### src/rtl/display_pkg.sv
// Shared definitions for the two-digit 7-segment display path.
// Segment bytes are active-low, ordered {g,f,e,d,c,b,a}; a digit pair is
// {dp1, tens, dp0, units}. Provides the decimal (num2seg) and hex
// (hex2seg_couple) converters plus the scheduler state encoding.
package display_pkg;

    localparam logic [6:0]  SEG_BLANK = 7'h7F;
    localparam logic [6:0]  SEG_DASH  = 7'b0111111;
    localparam logic [15:0] OFF_PAIR  = 16'hFFFF;
    localparam logic [15:0] DASH_PAIR = 16'hBFBF;

    typedef enum logic [1:0] {SHOW, GAP, ALERT} state_t;

    function automatic logic [6:0] hex2seg(input logic [3:0] d);
        logic [6:0] s;
        case (d)
            4'h0: s = 7'h40;
            4'h1: s = 7'h79;
            4'h2: s = 7'h24;
            4'h3: s = 7'h30;
            4'h4: s = 7'h19;
            4'h5: s = 7'h12;
            4'h6: s = 7'h02;
            4'h7: s = 7'h78;
            4'h8: s = 7'h00;
            4'h9: s = 7'h10;
            4'hA: s = 7'h08;
            4'hB: s = 7'h03;
            4'hC: s = 7'h46;
            4'hD: s = 7'h21;
            4'hE: s = 7'h06;
            default: s = 7'h0E;
        endcase
        return s;
    endfunction

    // Alert pair: both decimal points off, low nibble on the units digit.
    function automatic logic [15:0] hex2seg_couple(input logic [7:0] h);
        return {1'b1, hex2seg(h[7:4]), 1'b1, hex2seg(h[3:0])};
    endfunction

    // Decimal pair with pass-through points; out-of-range shows dashes.
    function automatic logic [15:0] num2seg(input logic [7:0] v, input logic [1:0] dp);
        logic [3:0] tens;
        logic [3:0] units;
        if (v > 8'd99)
            return DASH_PAIR;
        tens  = 4'(v / 8'd10);
        units = 4'(v % 8'd10);
        return {dp[1], hex2seg(tens), dp[0], hex2seg(units)};
    endfunction

    function automatic int max3(input int a, input int b, input int c);
        int m;
        m = (a > b) ? a : b;
        return (m > c) ? m : c;
    endfunction

endpackage

### src/rtl/seg_next_ch.sv
// Round-robin next-channel finder.
//   cur    : currently selected channel index
//   en     : channel enable mask
//   nxt    : first enabled channel after cur (wrapping); cur if none other
//   any_en : at least one channel is enabled
module seg_next_ch #(
    parameter int N_CH = 4,
    localparam int CW = $clog2(N_CH)
) (
    input  logic [CW-1:0]   cur,
    input  logic [N_CH-1:0] en,
    output logic [CW-1:0]   nxt,
    output logic            any_en
);

    logic found;
    int   idx;

    // Offsets 1..N_CH; the last offset revisits cur so a lone enabled
    // channel selects itself.
    always_comb begin
        nxt    = cur;
        any_en = |en;
        found  = 1'b0;
        idx    = 0;
        for (int k = 1; k <= N_CH; k++) begin
            idx = (int'(cur) + k) % N_CH;
            if (!found && en[CW'(idx)]) begin
                nxt   = CW'(idx);
                found = 1'b1;
            end
        end
    end

endmodule

### src/rtl/seg_display_scheduler.sv
// Time-multiplexes N_CH two-digit decimal channels onto one 7-segment pair,
// with optional blank gaps, hold, manual stepping and a timed hex alert.
//   i_clock, i_reset : clock, asynchronous active-high reset
//   i_value, i_dp    : per-channel value (8 bits) and decimal points (2 bits)
//   i_en             : channel enable mask
//   i_hold, i_next   : freeze dwell timer / advance to next channel
//   i_alert_req/hex  : start or retrigger alert with two hex digits
//   o_SEG            : {dp1,g..a, dp0,g..a}, active-low
//   o_ch, o_alert    : selected channel, alert active
module seg_display_scheduler
    import display_pkg::*;
#(
    parameter int N_CH         = 4,
    parameter int DWELL_CYCLES = 50_000_000,
    parameter int GAP_CYCLES   = 5_000_000,
    parameter int ALERT_CYCLES = 100_000_000,
    localparam int CW = $clog2(N_CH)
) (
    input  logic              i_clock,
    input  logic              i_reset,
    input  logic [8*N_CH-1:0] i_value,
    input  logic [2*N_CH-1:0] i_dp,
    input  logic [N_CH-1:0]   i_en,
    input  logic              i_hold,
    input  logic              i_next,
    input  logic              i_alert_req,
    input  logic [7:0]        i_alert_hex,
    output logic [15:0]       o_SEG,
    output logic [CW-1:0]     o_ch,
    output logic              o_alert
);

    localparam int TW = $clog2(max3(DWELL_CYCLES, GAP_CYCLES, ALERT_CYCLES) + 1);
    localparam logic [TW-1:0] DWELL_LAST = TW'(DWELL_CYCLES - 1);
    localparam logic [TW-1:0] GAP_LAST   = TW'(GAP_CYCLES - 1);
    localparam logic [TW-1:0] ALERT_LAST = TW'(ALERT_CYCLES - 1);

    state_t        state, state_d;
    logic [CW-1:0] ch, ch_d;
    logic [TW-1:0] timer, timer_d;
    logic [7:0]    alert_hex;
    logic [15:0]   seg_d;
    logic [CW-1:0] nxt;
    logic          any_en;
    logic [7:0]    cur_val;
    logic [1:0]    cur_dp;

    seg_next_ch #(.N_CH(N_CH)) u_next (
        .cur    (ch),
        .en     (i_en),
        .nxt    (nxt),
        .any_en (any_en)
    );

    always_comb begin
        cur_val = '0;
        cur_dp  = '1;
        for (int k = 0; k < N_CH; k++) begin
            if (ch == CW'(k)) begin
                cur_val = i_value[8*k +: 8];
                cur_dp  = i_dp[2*k +: 2];
            end
        end
    end

    // An alert request overrides everything, dropping any pending advance.
    // A disabled current channel is treated like an i_next pulse.
    always_comb begin
        state_d = state;
        ch_d    = ch;
        timer_d = timer;
        if (i_alert_req) begin
            state_d = ALERT;
            timer_d = '0;
        end else begin
            case (state)
                SHOW: begin
                    if (!any_en) begin
                        timer_d = '0;
                    end else if (i_next || !i_en[ch] || (!i_hold && timer == DWELL_LAST)) begin
                        timer_d = '0;
                        if (GAP_CYCLES == 0)
                            ch_d = nxt;
                        else
                            state_d = GAP;
                    end else if (!i_hold) begin
                        timer_d = timer + TW'(1);
                    end
                end
                GAP: begin
                    if (timer == GAP_LAST) begin
                        state_d = SHOW;
                        timer_d = '0;
                        ch_d    = nxt;
                    end else begin
                        timer_d = timer + TW'(1);
                    end
                end
                ALERT: begin
                    if (timer == ALERT_LAST) begin
                        state_d = SHOW;
                        timer_d = '0;
                    end else begin
                        timer_d = timer + TW'(1);
                    end
                end
                default: begin
                    state_d = SHOW;
                    timer_d = '0;
                end
            endcase
        end
    end

    // Display follows the current state one cycle behind, so each state
    // cycle maps to exactly one displayed cycle.
    always_comb begin
        seg_d = OFF_PAIR;
        case (state)
            SHOW:    seg_d = any_en ? num2seg(cur_val, cur_dp) : DASH_PAIR;
            GAP:     seg_d = OFF_PAIR;
            ALERT:   seg_d = hex2seg_couple(alert_hex);
            default: seg_d = OFF_PAIR;
        endcase
    end

    always_ff @(posedge i_clock or posedge i_reset) begin
        if (i_reset) begin
            state     <= SHOW;
            ch        <= '0;
            timer     <= '0;
            alert_hex <= '0;
            o_SEG     <= OFF_PAIR;
            o_alert   <= 1'b0;
        end else begin
            state   <= state_d;
            ch      <= ch_d;
            timer   <= timer_d;
            if (i_alert_req)
                alert_hex <= i_alert_hex;
            o_SEG   <= seg_d;
            o_alert <= (state == ALERT);
        end
    end

    assign o_ch = ch;

endmodule

### config.mk
export PLATFORM = ihp-sg13g2
export DESIGN_NAME = seg_display_scheduler
export DESIGN_NICKNAME = d
export VERILOG_FILES = /design/src/rtl/display_pkg.sv /design/src/rtl/seg_next_ch.sv /design/src/rtl/seg_display_scheduler.sv
export SDC_FILE = /design/constraint.sdc
export NUM_CORES = 1
export LEC_CHECK = 0
export ABC_AREA = 1
export BUFFER_PORTS_ARGS = -buffer_cell sg13g2_buf_2
export CORE_MARGIN = 17
export CORE_UTILIZATION = 45
export CTS_CLUSTER_SIZE = 5
export DETAILED_ROUTE_END_ITERATION = 12
export PLACE_DENSITY_LB_ADDON = 0.12
export SLEW_MARGIN = 40
export SYNTH_ARGS = -nofsm -noshare
export SYNTH_HDL_FRONTEND = slang
export SYNTH_SLANG_ARGS = --single-unit
### constraint.sdc
create_clock -name i_clock -period 2.1 [get_ports i_clock]
set_clock_uncertainty 0.1 [all_clocks]
set_input_delay 0.21 -clock i_clock [delete_from_list [all_inputs] [get_ports i_clock]]
set_output_delay 0.21 -clock i_clock [all_outputs]
set_load 0.01 [all_outputs]
; ---- Word-level counts from Yosys, hierarchy flattened
; Memories as Yosys holds them, arrays and structs flattened.
; Index checks and enable logic that the tools add are counted.
[classes]
addsub = 5
div_mod_pow = 2
n_lt_le_gt_ge = 6
eq_ne = 13
muxes = 48
n_bitwise = 1
n_reduce_logical = 17
[op_table]
columns = op, count
row1 = 2-to-1 mux 27 bit, 6
row2 = one-hot mux 27 bit (3 select lines), 1
row3 = 2-to-1 mux 16 bit, 3
row4 = 2-to-1 mux 8 bit, 4
row5 = one-hot mux 16 bit (2 select lines), 1
row6 = adder 27 x 1 -> 27 bit (second input constant), 1
row7 = == test 27 x 23 -> 1 bit (second input constant), 1
row8 = == test 27 x 26 -> 1 bit (second input constant), 1
row9 = == test 27 bit (second input constant), 1
row10 = 2-to-1 mux 2 bit, 13
row11 = < comparator 2 x 4 -> 1 bit (second input constant), 4
row12 = 2-to-1 mux 1 bit, 14
row13 = inequality test 3 bit (second input constant), 4
row14 = binary-select mux 1 bit (select 2 bit), 5
row15 = divider 8 x 4 -> 8 bit (second input constant), 1
row16 = > comparator 8 x 7 -> 1 bit (second input constant), 1
row17 = modulo 8 x 4 -> 8 bit (second input constant), 1
row18 = AND reduction 4 bit, 2
row19 = == test 2 bit (second input constant), 3
row20 = one-hot mux 2 bit (3 select lines), 1
row21 = logical NOT 1 bit, 5
row22 = inequality test 5 bit (second input constant), 1
row23 = adder 2 x 1 -> 2 bit (second input constant), 2
row24 = adder 2 bit (second input constant), 2
row25 = 8 further kinds, 14
[word_totals]
ff_bits = 56
mem_bits_ro = 448
input_bits = 57
elab_cells = 102
n_memories = 4
[mem_list]
columns = memory, depth, word_bits, read_ports, rd_ports_with_merged_regs, wr, line_no
row1 = (name not given), 16, 7, 1, 0, 0, display_pkg.sv:16  ; case (d)
row2 = (name not given), 16, 7, 1, 0, 0, display_pkg.sv:16
row3 = (name not given), 16, 7, 1, 0, 0, display_pkg.sv:16
row4 = (name not given), 16, 7, 1, 0, 0, display_pkg.sv:16

; ---- Longest topological paths before layout
; Gate-level depths: netlist of the first run.
[logic_depth]
word_depth = 15
depth_mapped = 32

; ---- Modules after synthesis
; A second synthesis of the first run with hierarchy kept.
[hier_totals]
cells_unflattened = 600
area_unflattened_um2 = 7357.0
[modules_own_cells]
columns = mod, instances, cells_each, area_each_um2, seq_area_each_um2
row1 = seg_display_scheduler, 1, 555, 6932.4, 2743.4
row2 = seg_next_ch, 1, 45, 424.6, 0.0

; ---- Worst setup path after synthesis of the first run
; OpenSTA, ideal clock, no wires.
[synth_path]
kind = register to register
startpoint = register ch[0], in the netlist o_ch[0]
endpoint = register o_SEG[3]
setup_ns = 0.122
arrival_ns = 2.129
t_required_ns = 1.878
slack_ns = -0.252
stages_incl_launch_ff = 28
n_path_buf = 2
cell_sequence = dfrbpq_1 buf_16 buf_8 nor3_1 nor2_1 nand2_1 nor2_1 nand2_2 nand3_1 nand3_1 nand2_2 nand2_2 nand2_2 nand3_1 nand2_2 nand2_2 nand2_2 nand3_1 nand2_2 nand2_2 nand2_2 nand3_1 nand2_1 nand2_1 nand2_1 nand2_1 nand2_1 a21oi_2
[synth_via]
elab_chain_cells = 11
elab_cells_between_ends = 16
[synth_rtl]
columns = element, line_no
row1 = from (decl), seg_display_scheduler.sv:39  ; logic [CW-1:0] ch, ch_d;
row2 = from (signal assigned), seg_display_scheduler.sv:137  ; ch <= ch_d;
row3 = logical NOT 2 bit, seg_display_scheduler.sv:59  ; if (ch == CW'(k)) begin
row4 = 2-to-1 mux 8 bit (3 in series), seg_display_scheduler.sv:59
row5 = 2-to-1 mux 8 bit *, seg_display_scheduler.sv:59
row6 = branches (longest 3 deep; another with modulo 8 x 4 -> 8 bit), --
row7 = 2-to-1 mux 16 bit *, display_pkg.sv:48  ; tens = 4'(v / 8'd10);
row8 = 2-to-1 mux 16 bit *, seg_display_scheduler.sv:120  ; SHOW: seg_d = any_en ? num2seg(cur_val, cur_dp) : DASH_PAIR;
row9 = one-hot mux 16 bit (2 select lines) *, seg_display_scheduler.sv:119  ; case (state)
row10 = to (signal assigned), seg_display_scheduler.sv:141  ; o_SEG <= seg_d;
row11 = to (decl), seg_display_scheduler.sv:28  ; output logic [15:0] o_SEG,
; Mark *: on every way between the ends. The select of a mux whose other input is x is not followed.
; A chain may end at the register's enable or synchronous reset.

; ---- Worst setup path in the final report of the first run
; Same ends and word-level chain as after synthesis.

==> results.cfg, run 1 <==
[logic_synthesis]
syn_inst = 598
synth_top_area_share_pct = 37.46
ys.flop_type = dfrbpq_1
synth-seq-cells = 56
synth_area_per_cell_um2 = 12.25
syn_area_um2 = 7323
synth_cell_types = 31
ys_warn_count = 1
yosys-top-cells-area = dfrbpq_1, nand2_1, inv_1
yosysTopAreaCell = dfrbpq_1
syn-num-nets = 655
yosysSeqAreaShare_pct = 37.46

[sta]
fin_tns_setup_ns = -4.879
worst_slack_ns = -0.4148
fmax_ghz = 0.3976
hold_viol = 0
finalSetupViolCount = 14
drv_fanout = 0
rsz0062_at_grt = true
slew_viol_final = 0
maxSlewHeadroom_pct = 82.36
tightest_slew_ns = 0.4423
fin_crit_sh_pct = 119.8
fin_crit_ns = 2.515
whs_ns = 0.03209

[placed_design]
io_buffer_count = 75
place_area_um2 = 8482
dp_hpwl_um = 12950
place_congestion = 0.5362

[final_layout]
area_delta_synth_final_pct = 27.38
final-seq-area_um2 = 2749
multiInputGateArea_um2 = 4021
final_area_um2 = 9328
nets = 866
postLayoutCoreUtil_pct = 58.79
diodes = 0
nFillCells = 944
drive_above_1_share_pct = 22.36

[power_and_ir_drop]
vdd_drop_max_mv = 7.372
cellLeakagePower_nw = 443.5
power-per-cell-area_nw_per_um2 = 272.8

[detailed_routing]
drt-wirelength-per-cell_um = 20.58
vias_per_cell = 5.593
drc = 0
wl_um = 16750
first_pass_iters = 5
dr.first_iter.drc_count = 255
postRouteAntennaNets = 0
dr_total_vias = 4553

[job]
max_cap_violations = 0

[global_routing]
grt_busiest_layer = Metal2
grt_pass1_vias = 4524
grt_max_degree = 9
grt_usage_pct = 8.629
metal2_usage_pct = 21.19
grt_antenna_before_repair = 0
metal4_usage_pct = 0.08763
grt_pass1_wl_um = 26760
grt-ovfl-total = 0
use_metal3_pct = 14.04

[floorplanning]
coreArea_um2 = 15870
dieArea_um2 = 26100
taps = 0
ios = 76
die_h_um = 161.6
chipWidth_um = 161.6
fp-row-count = 33
initial_core_util_pct = 46.15

[setup_path]
worst_setup_path_start_kind = register
worstPathArrival_ns = 2.54
crit_path_end_kind = register
worst-setup-path-type = reg2reg
required_ns = 2.12
cp_max_fo = 7

[run_status]
outcome = complete, but fails checks
failed_checks = setup timing

[cts]
clk_pin_slew_ns = 0.06
cts_buffers = 9
clk_latency_ns = 0.24
h-tree-depth = 3
cts_tree = built
clk_path_buf_depth = 2
cts-root-buf = buf_4
ctsHoldBuffers = 0
clock_sinks = 56

[min_path]
holdCritPathClass = in2reg
==> sequential cells by signal (all words and copies together) (netlist names) <==
register,cells
alert_hex,8
o_ch,2
o_alert,1
o_SEG,16
timer,27
state,2
==> report_power, final <==
| group | switching, W | internal [W] |
|---|---|---|
| Clock | 0.000237 | 0.000196 |
| Combinational | 0.000320 | 0.000236 |
| Sequential | 0.0000279 | 0.00153 |
| Total | 0.000584 | 0.00196 |
==> metal layers <==
metal | vias up | wire, um
Metal1 | 2423 | -
Metal2 | 2000 | 8699
Metal3 | 127 | 7371
Metal4 | 3 | 655
Metal5 | - | 23
==> cells in the mapped netlist, types with 3 or more instances <==
master	count
a21o_1	3
a21oi_1	39
a22oi_1	6
and3_1	5
buf_1	8
dfrbpq_1	56
inv_1	93
nand2_1	92
nand2_2	21
nand2b_1	15
nand3_1	47
nand4_1	7
nor2_1	66
nor2_2	5
nor2b_1	15
nor3_1	38
nor4_1	12
o21ai_1	48
xnor2_1	4
==> worst paths after layout <==
| path | end | slack, ns | startpoint | cells after the start |
|---|---|---|---|---|
| min in group asynchronous | timer[11] | 0.25 | i_reset | 2 |
| setup reg to reg | o_SEG[3] | -0.41 | o_ch[0] | 25 |
| max in group asynchronous | state[0] | 1.21 | i_reset | 4 |
| hold reg to reg | timer[9] | 0.22 | timer[9] | 2 |
| setup / recovery | o_SEG[3] | -0.41 | o_ch[0] | 25 |
| hold / removal | alert_hex[7] | 0.03 | i_alert_hex[7] | 3 |
==> cell type report <==
type	count	share of cell area [%]
repair buffers	212	19.43
flip-flops and latches	56	29.47
clock buffers	16	1.945
inverters	97	6.049
multi-input cells	433	43.10
==> critical path, stage by stage (launching register included) <==
cell,delay [ns]
dfrbpq_2,0.26
nor2_2,0.15
nand2_2,0.08
o21ai_1,0.07
nor2_2,0.09
a21oi_2,0.09
nand2_2,0.08
nand3_1,0.07
nand3_1,0.12
nand2_2,0.07
nand2_2,0.06
nand2_2,0.05
nand3_1,0.12
nand2_2,0.09
nand2_2,0.07
nand2_2,0.05
nand3_1,0.12
nand2_2,0.07
nand3_1,0.17
nand3_1,0.13
nand2_1,0.07
nand2_1,0.04
nand2_1,0.06
nand2_2,0.04
nand2_2,0.05
a21oi_2,0.06
==> what timing repair did <==
action	in CTS	in global routing
pin swaps	16	31
resized for setup	18	45
setup endpoints to repair	15	37
setup buffers	39	23
==> stage by stage <==
step	total power, W	setup slack (ns)	cells
finish	0.002544	-0.4148	814
global route	0.002673	-0.6027	814
CTS	0.002533	-0.2916	803
detailed placement	0.002064	-0.3633	749
global placement	0.002055	-0.1622	749
floorplan	0.001865	-0.1811	598
==> cells in the final DEF, fill, tap and decap left out, drive strengths merged <==
cell type,instances
buf,228
nand2,113
inv,97
nor2,71
dfrbpq,56
o21ai,48
nand3,47
a21oi,41
nor3,38
nand2b,15
nor2b,15
nor4,12
nand4,7
a22oi,6
and3,5
xnor2,4
a21o,3
mux2,2
xor2,2
or2,1
and2,1
nand3b,1
a221oi,1
==> kinds of logic after synthesis <==
| logic type | share of synthesized area, % |
|---|---|
| AND/OR/NAND/NOR | 37.89 |
| XOR/XNOR | 1.189 |
| buffers and inverters | 10.18 |
| flip-flops | 37.46 |
| AO/OA/AOI/OAI | 12.78 |
| multiplexers | 0.4956 |
Power figures use the tool's default switching activity.
==> run 2, diff against run 1 <==
--- a/config.mk
+++ b/config.mk
@@ -11,7 +11,7 @@
 export CORE_UTILIZATION = 45
 export CTS_CLUSTER_SIZE = 5
 export DETAILED_ROUTE_END_ITERATION = 12
-export PLACE_DENSITY_LB_ADDON = 0.12
+export PLACE_DENSITY_LB_ADDON = 0.15
 export SLEW_MARGIN = 40
 export SYNTH_ARGS = -nofsm -noshare
 export SYNTH_HDL_FRONTEND = slang
==> run 2 against run 1 <==
Against the previous run:
- the flow still finishes with violations (setup timing)
- via count is 1.0% lower
- largest power group unchanged
- sequential cell count stayed put
- combinational power is 1% higher
- sequential power hardly changed
- fmax is 1.6% higher
- first-iteration DRC count is 7.5% higher
==> results.cfg, run 2 (synthesized netlist as in run 1, its figures left out) <==
[run_status]
outcome = complete, but fails checks
failed_checks = setup timing

[detailed_routing]
wl_um = 16380
postRouteAntennaNets = 0
vias_per_cell = 5.529
drc = 0
first_pass_iters = 4
drt-wirelength-per-cell_um = 20.10
dr_total_vias = 4506
dr.first_iter.drc_count = 274

[setup_path]
critPathTopFamily = simple AND/OR/NAND/NOR gates
crit_path_frequent_cell = nand2_2
critPathSlowestCell = dfrbpq_2
slowest_delay_ns = 0.27
cp_max_fo = 8
crit_path_end_kind = register
worstPathBufferInverterCount = 1
required_ns = 2.11
worst-setup-path-type = reg2reg
worst_setup_path_start_kind = register
worstPathArrival_ns = 2.49

[final_layout]
area_delta_synth_final_pct = 26.21
top_regs = timer (27), o_SEG (16), alert_hex (8)
drive_above_1_share_pct = 20.49
nFillCells = 955
multiInputGateArea_um2 = 3979
top_register = timer
largest_register_ffs = 27
diodes = 0
final_common_cell = buf_1
layout_common_cells = buf_1, inv_1, nand2_1, buf_2, nor2_1
final-seq-area_um2 = 2747
nets = 867

[cts]
cts-root-buf = buf_4
clk_path_buf_depth = 2
clk_latency_ns = 0.24
cts_buffers = 9
clk_pin_slew_ns = 0.07
h-tree-depth = 3
cts_tree = built
clock_sinks = 56

[min_path]
holdCritPathClass = in2reg

[sta]
worst_slack_ns = -0.3753
tightest_slew_ns = 0.4356
maxSlewHeadroom_pct = 82.63
drv_fanout = 0
finalSetupViolCount = 16
fin_crit_ns = 2.475
fmax_ghz = 0.4040
hold_viol = 0
rsz0062_at_grt = true
whs_ns = 0.03957
fin_tns_setup_ns = -4.666
fin_crit_sh_pct = 117.9
slew_viol_final = 0

[power_and_ir_drop]
power-per-cell-area_nw_per_um2 = 277.9
power_w = 0.002568
cellLeakagePower_nw = 449.8
vdd_drop_max_mv = 4.668

[floorplanning]
initial_core_util_pct = 46.15
dieArea_um2 = 26100
ios = 76
die_h_um = 161.6
coreArea_um2 = 15870
chipWidth_um = 161.6
taps = 0
fp-row-count = 33

[global_routing]
grt_max_degree = 9
grt_usage_pct = 8.648
grt_pass1_vias = 4481
grt_antenna_before_repair = 0
grt-ovfl-total = 0
grt_pass1_wl_um = 26850

[placed_design]
post-place-ws_ns = -0.2875
dp_hpwl_um = 13080
place_congestion = 0.5602
io_buffer_count = 75

[job]
max_cap_violations = 0
[run 2: changes by cell type in the layout (fill, tap and decap cells not counted), moves of 3 or more]
cell,change
buf_1,+7
buf_2,-4
buf_8,-3
nand2_1,+4
nand2_2,-4
[run 2: where the power goes]
part / internal [W] / switching [W]
Combinational: 0.000246 / 0.000319
Sequential: 0.00153 / 0.0000269
Clock: 0.000196 / 0.000254
Total: 0.00197 / 0.000600
[run 2: per-layer routing]
metal / track usage (%) / wire length [um]
Metal4: 0 / 556
Metal5: 0 / 49
Metal3: 13.88 / 7197
Metal2: 21.57 / 8575
[run 2: worst paths after layout]
check                      cells past startpoint            to  slack, ns           start
min in group asynchronous                      2      timer[3]       0.24         i_reset
hold / removal                                 3  alert_hex[4]       0.04  i_alert_hex[4]
hold reg to reg                                2      timer[2]       0.21        timer[2]
setup reg to reg                              27      o_SEG[3]      -0.38         o_ch[0]
max in group asynchronous                      4  alert_hex[0]       1.18         i_reset
setup / recovery                              27      o_SEG[3]      -0.38         o_ch[0]
[run 2: final cells by class]
cell class	count	area share [%]
Multi-Input combinational cell	433	43.05
Sequential cell	56	29.72
Timing Repair Buffer	213	19.16
Inverter	97	6.105
Clock buffer	16	1.963
[run 2: worst register-to-register path, stage delays in order, from the launching register on]
cell and delay (ns):
dfrbpq_2 0.27, buf_1 0.10, nand2_2 0.04, nor2b_1 0.04
nor2_1 0.08, nand2_2 0.08, nor2_2 0.09, nand2_2 0.07
nand3_1 0.06, nand3_1 0.13, nand2_2 0.07, nand2_2 0.06
nand2_2 0.05, nand3_1 0.11, nand2_2 0.07, nand2_2 0.07
nand2_2 0.05, nand3_1 0.10, nand2_2 0.07, nand2_2 0.09
nand2_2 0.06, nand3_1 0.16, nand2_1 0.06, nand2_1 0.06
nand2_1 0.05, nand2_2 0.05, nand2_2 0.04, a21oi_2 0.05
[run 2: timing repair]
| item | 4_1_cts | 5_1_grt |
|---|---|---|
| hold buffers | 0 | 0 |
| pin swaps | 15 | 22 |
| endpoints found under the setup margin | 14 | 32 |
| resized for setup | 21 | 24 |
| setup buffers | 40 | 11 |
[run 2: metrics by stage]
stage / cells / instance area [um^2] / util, %
5_1_grt: 815 / 9243 / 58.25
3_3_place_gp: 754 / 8528 / 53.75
6_report: 815 / 9243 / 58.25
4_1_cts: 807 / 9057 / 57.08
3_5_place_dp: 754 / 8528 / 53.75
2_1_floorplan: 598 / 7334 / -
==> run 3, diff against run 2 <==
--- a/config.mk
+++ b/config.mk
@@ -12,6 +12,7 @@
 export CTS_CLUSTER_SIZE = 5
 export DETAILED_ROUTE_END_ITERATION = 12
 export PLACE_DENSITY_LB_ADDON = 0.15
+export SKIP_CTS_REPAIR_TIMING = 1
 export SLEW_MARGIN = 40
 export SYNTH_ARGS = -nofsm -noshare
 export SYNTH_HDL_FRONTEND = slang
==> run 3 against run 2 <==
Against the previous run:
- the flow still finishes with violations (setup timing)
- combinational power shrank 7.8%
- global-route usage shrank 0.25 points
- sequential cell count unchanged
- die area did not move
- sequential share of layout area grew 1.1 points
- cell count shrank 4.3%
- sequential power barely moved
- largest power group unchanged
- fmax is 1.1% higher
- count of clock-buffer cells in the layout unchanged
- hold slack got worse by 0.0062 ns
- wire length fell by 3.0%
- critical endpoint unchanged
- critical path depth did not move
==> results.cfg, run 3 (synthesized netlist as in run 1, its figures left out) <==
[final_layout]
final_common_cell = buf_1
diodes = 0
largest_register_ffs = 27
top_regs = timer (27), o_SEG (16), alert_hex (8)
layout_common_cells = buf_1, inv_1, nand2_1, buf_2, nor2_1
stdcell_count = 780
nets = 832
top_register = timer
drive_above_1_share_pct = 19.36
postLayoutCoreUtil_pct = 56.11
area_delta_synth_final_pct = 21.58

[detailed_routing]
first_pass_iters = 4
drc = 0
dr_total_vias = 4337
vias_per_cell = 5.560
drt-wirelength-per-cell_um = 20.38
postRouteAntennaNets = 0
wl_um = 15890
dr.first_iter.drc_count = 287

[power_and_ir_drop]
power_w = 0.002530
power-per-cell-area_nw_per_um2 = 284.1
vdd_drop_max_mv = 4.184
cellLeakagePower_nw = 465.1

[global_routing]
grt_pass1_vias = 4377
grt-ovfl-total = 0
grt_max_degree = 9
grt_usage_pct = 8.400
grt_pass1_wl_um = 26080
grt_antenna_before_repair = 0

[floorplanning]
dieArea_um2 = 26100
ios = 76
fp-row-count = 33
chipWidth_um = 161.6
taps = 0
die_h_um = 161.6
initial_core_util_pct = 46.15
coreArea_um2 = 15870

[setup_path]
worstPathArrival_ns = 2.47
crit_path_end_kind = register
crit_path_frequent_cell = nand2_2
slowest_delay_ns = 0.27
critPathSlowestCell = dfrbpq_2
worst-setup-path-type = reg2reg
required_ns = 2.12
cp_max_fo = 8
worst_setup_path_start_kind = register

[cts]
h-tree-depth = 3
cts_buffers = 9
cts_tree = built
clock_sinks = 56
clk_path_buf_depth = 2
cts-root-buf = buf_4
clk_pin_slew_ns = 0.07
clk_latency_ns = 0.25

[sta]
drv_fanout = 0
fmax_ghz = 0.4085
hold_viol = 0
fin_crit_ns = 2.448
fin_crit_sh_pct = 116.6
maxSlewHeadroom_pct = 82.60
finalSetupViolCount = 14
whs_ns = 0.03338
worst_slack_ns = -0.3483
slew_viol_final = 0
fin_tns_setup_ns = -4.213
rsz0062_at_grt = true
tightest_slew_ns = 0.4363

[placed_design]
io_buffer_count = 75
dp.cells = 754
dp_hpwl_um = 13080
place_congestion = 0.5602

[min_path]
holdCritPathClass = in2reg

[run_status]
failed_checks = setup timing
outcome = complete, but fails checks

[job]
max_cap_violations = 0
[run 3: cell count changes in the layout (fill, tap and decap cells not counted), moves of 2 or more]
cell / change
buf_1: -33
nand2_1: +4
nand2_2: -4
nor2_1: +4
nor2_2: -4
inv_1: +3
a21oi_1: +2
a21oi_2: -2
buf_4: -2
inv_2: -2
[run 3: area by class of cell]
cell class	instances	area (um^2)
clock buffers	16	181.4
fillers	978	6964
inverters	97	555.2
multi-input cells	433	3932
flip-flops and latches	56	2747
repair buffers	178	1488
[run 3: power breakdown]
| group | switching (W) | internal (W) | total (W) |
|---|---|---|---|
| Combinational | 0.000302 | 0.000218 | 0.000520 |
| Clock | 0.000260 | 0.000196 | 0.000457 |
| Sequential | 0.0000271 | 0.00153 | 0.00155 |
| Total | 0.000590 | 0.00194 | 0.00253 |
[run 3: final timing paths]
| check | start | to | slack (ns) | cells past startpoint |
|---|---|---|---|---|
| max | o_ch[0] | o_SEG[3] | -0.35 | 27 |
| min | i_alert_hex[4] | alert_hex[4] | 0.03 | 3 |
| max reg2reg | o_ch[0] | o_SEG[3] | -0.35 | 27 |
| min reg2reg | timer[2] | timer[2] | 0.21 | 2 |
| max in group asynchronous | i_reset | alert_hex[0] | 1.18 | 4 |
| min in group asynchronous | i_reset | timer[3] | 0.23 | 2 |
[run 3: critical path, delay by kind of cell, from the launching register on]
family	cells	cell delay (ns)
simple gates	25	1.80
flops	1	0.27
buf+inv	1	0.11
compound gates	1	0.05
[run 3: layer usage]
layer   global-route usage [%]  routed length, um  vias up
Metal5                       0                 14        -
Metal4                       0                530        2
Metal3                   13.78               7148      100
Metal2                   20.57               8200     1885
Metal1                       -                  -     2350
[run 3: per-stage QoR]
step | setup WS (ns) | cell area (um^2)
detailed placement | -0.2875 | 8528
global route | -0.5689 | 8903
CTS | -0.3260 | 8709
finish | -0.3483 | 8903
floorplan | -0.1811 | 7334
global placement | -0.1433 | 8528
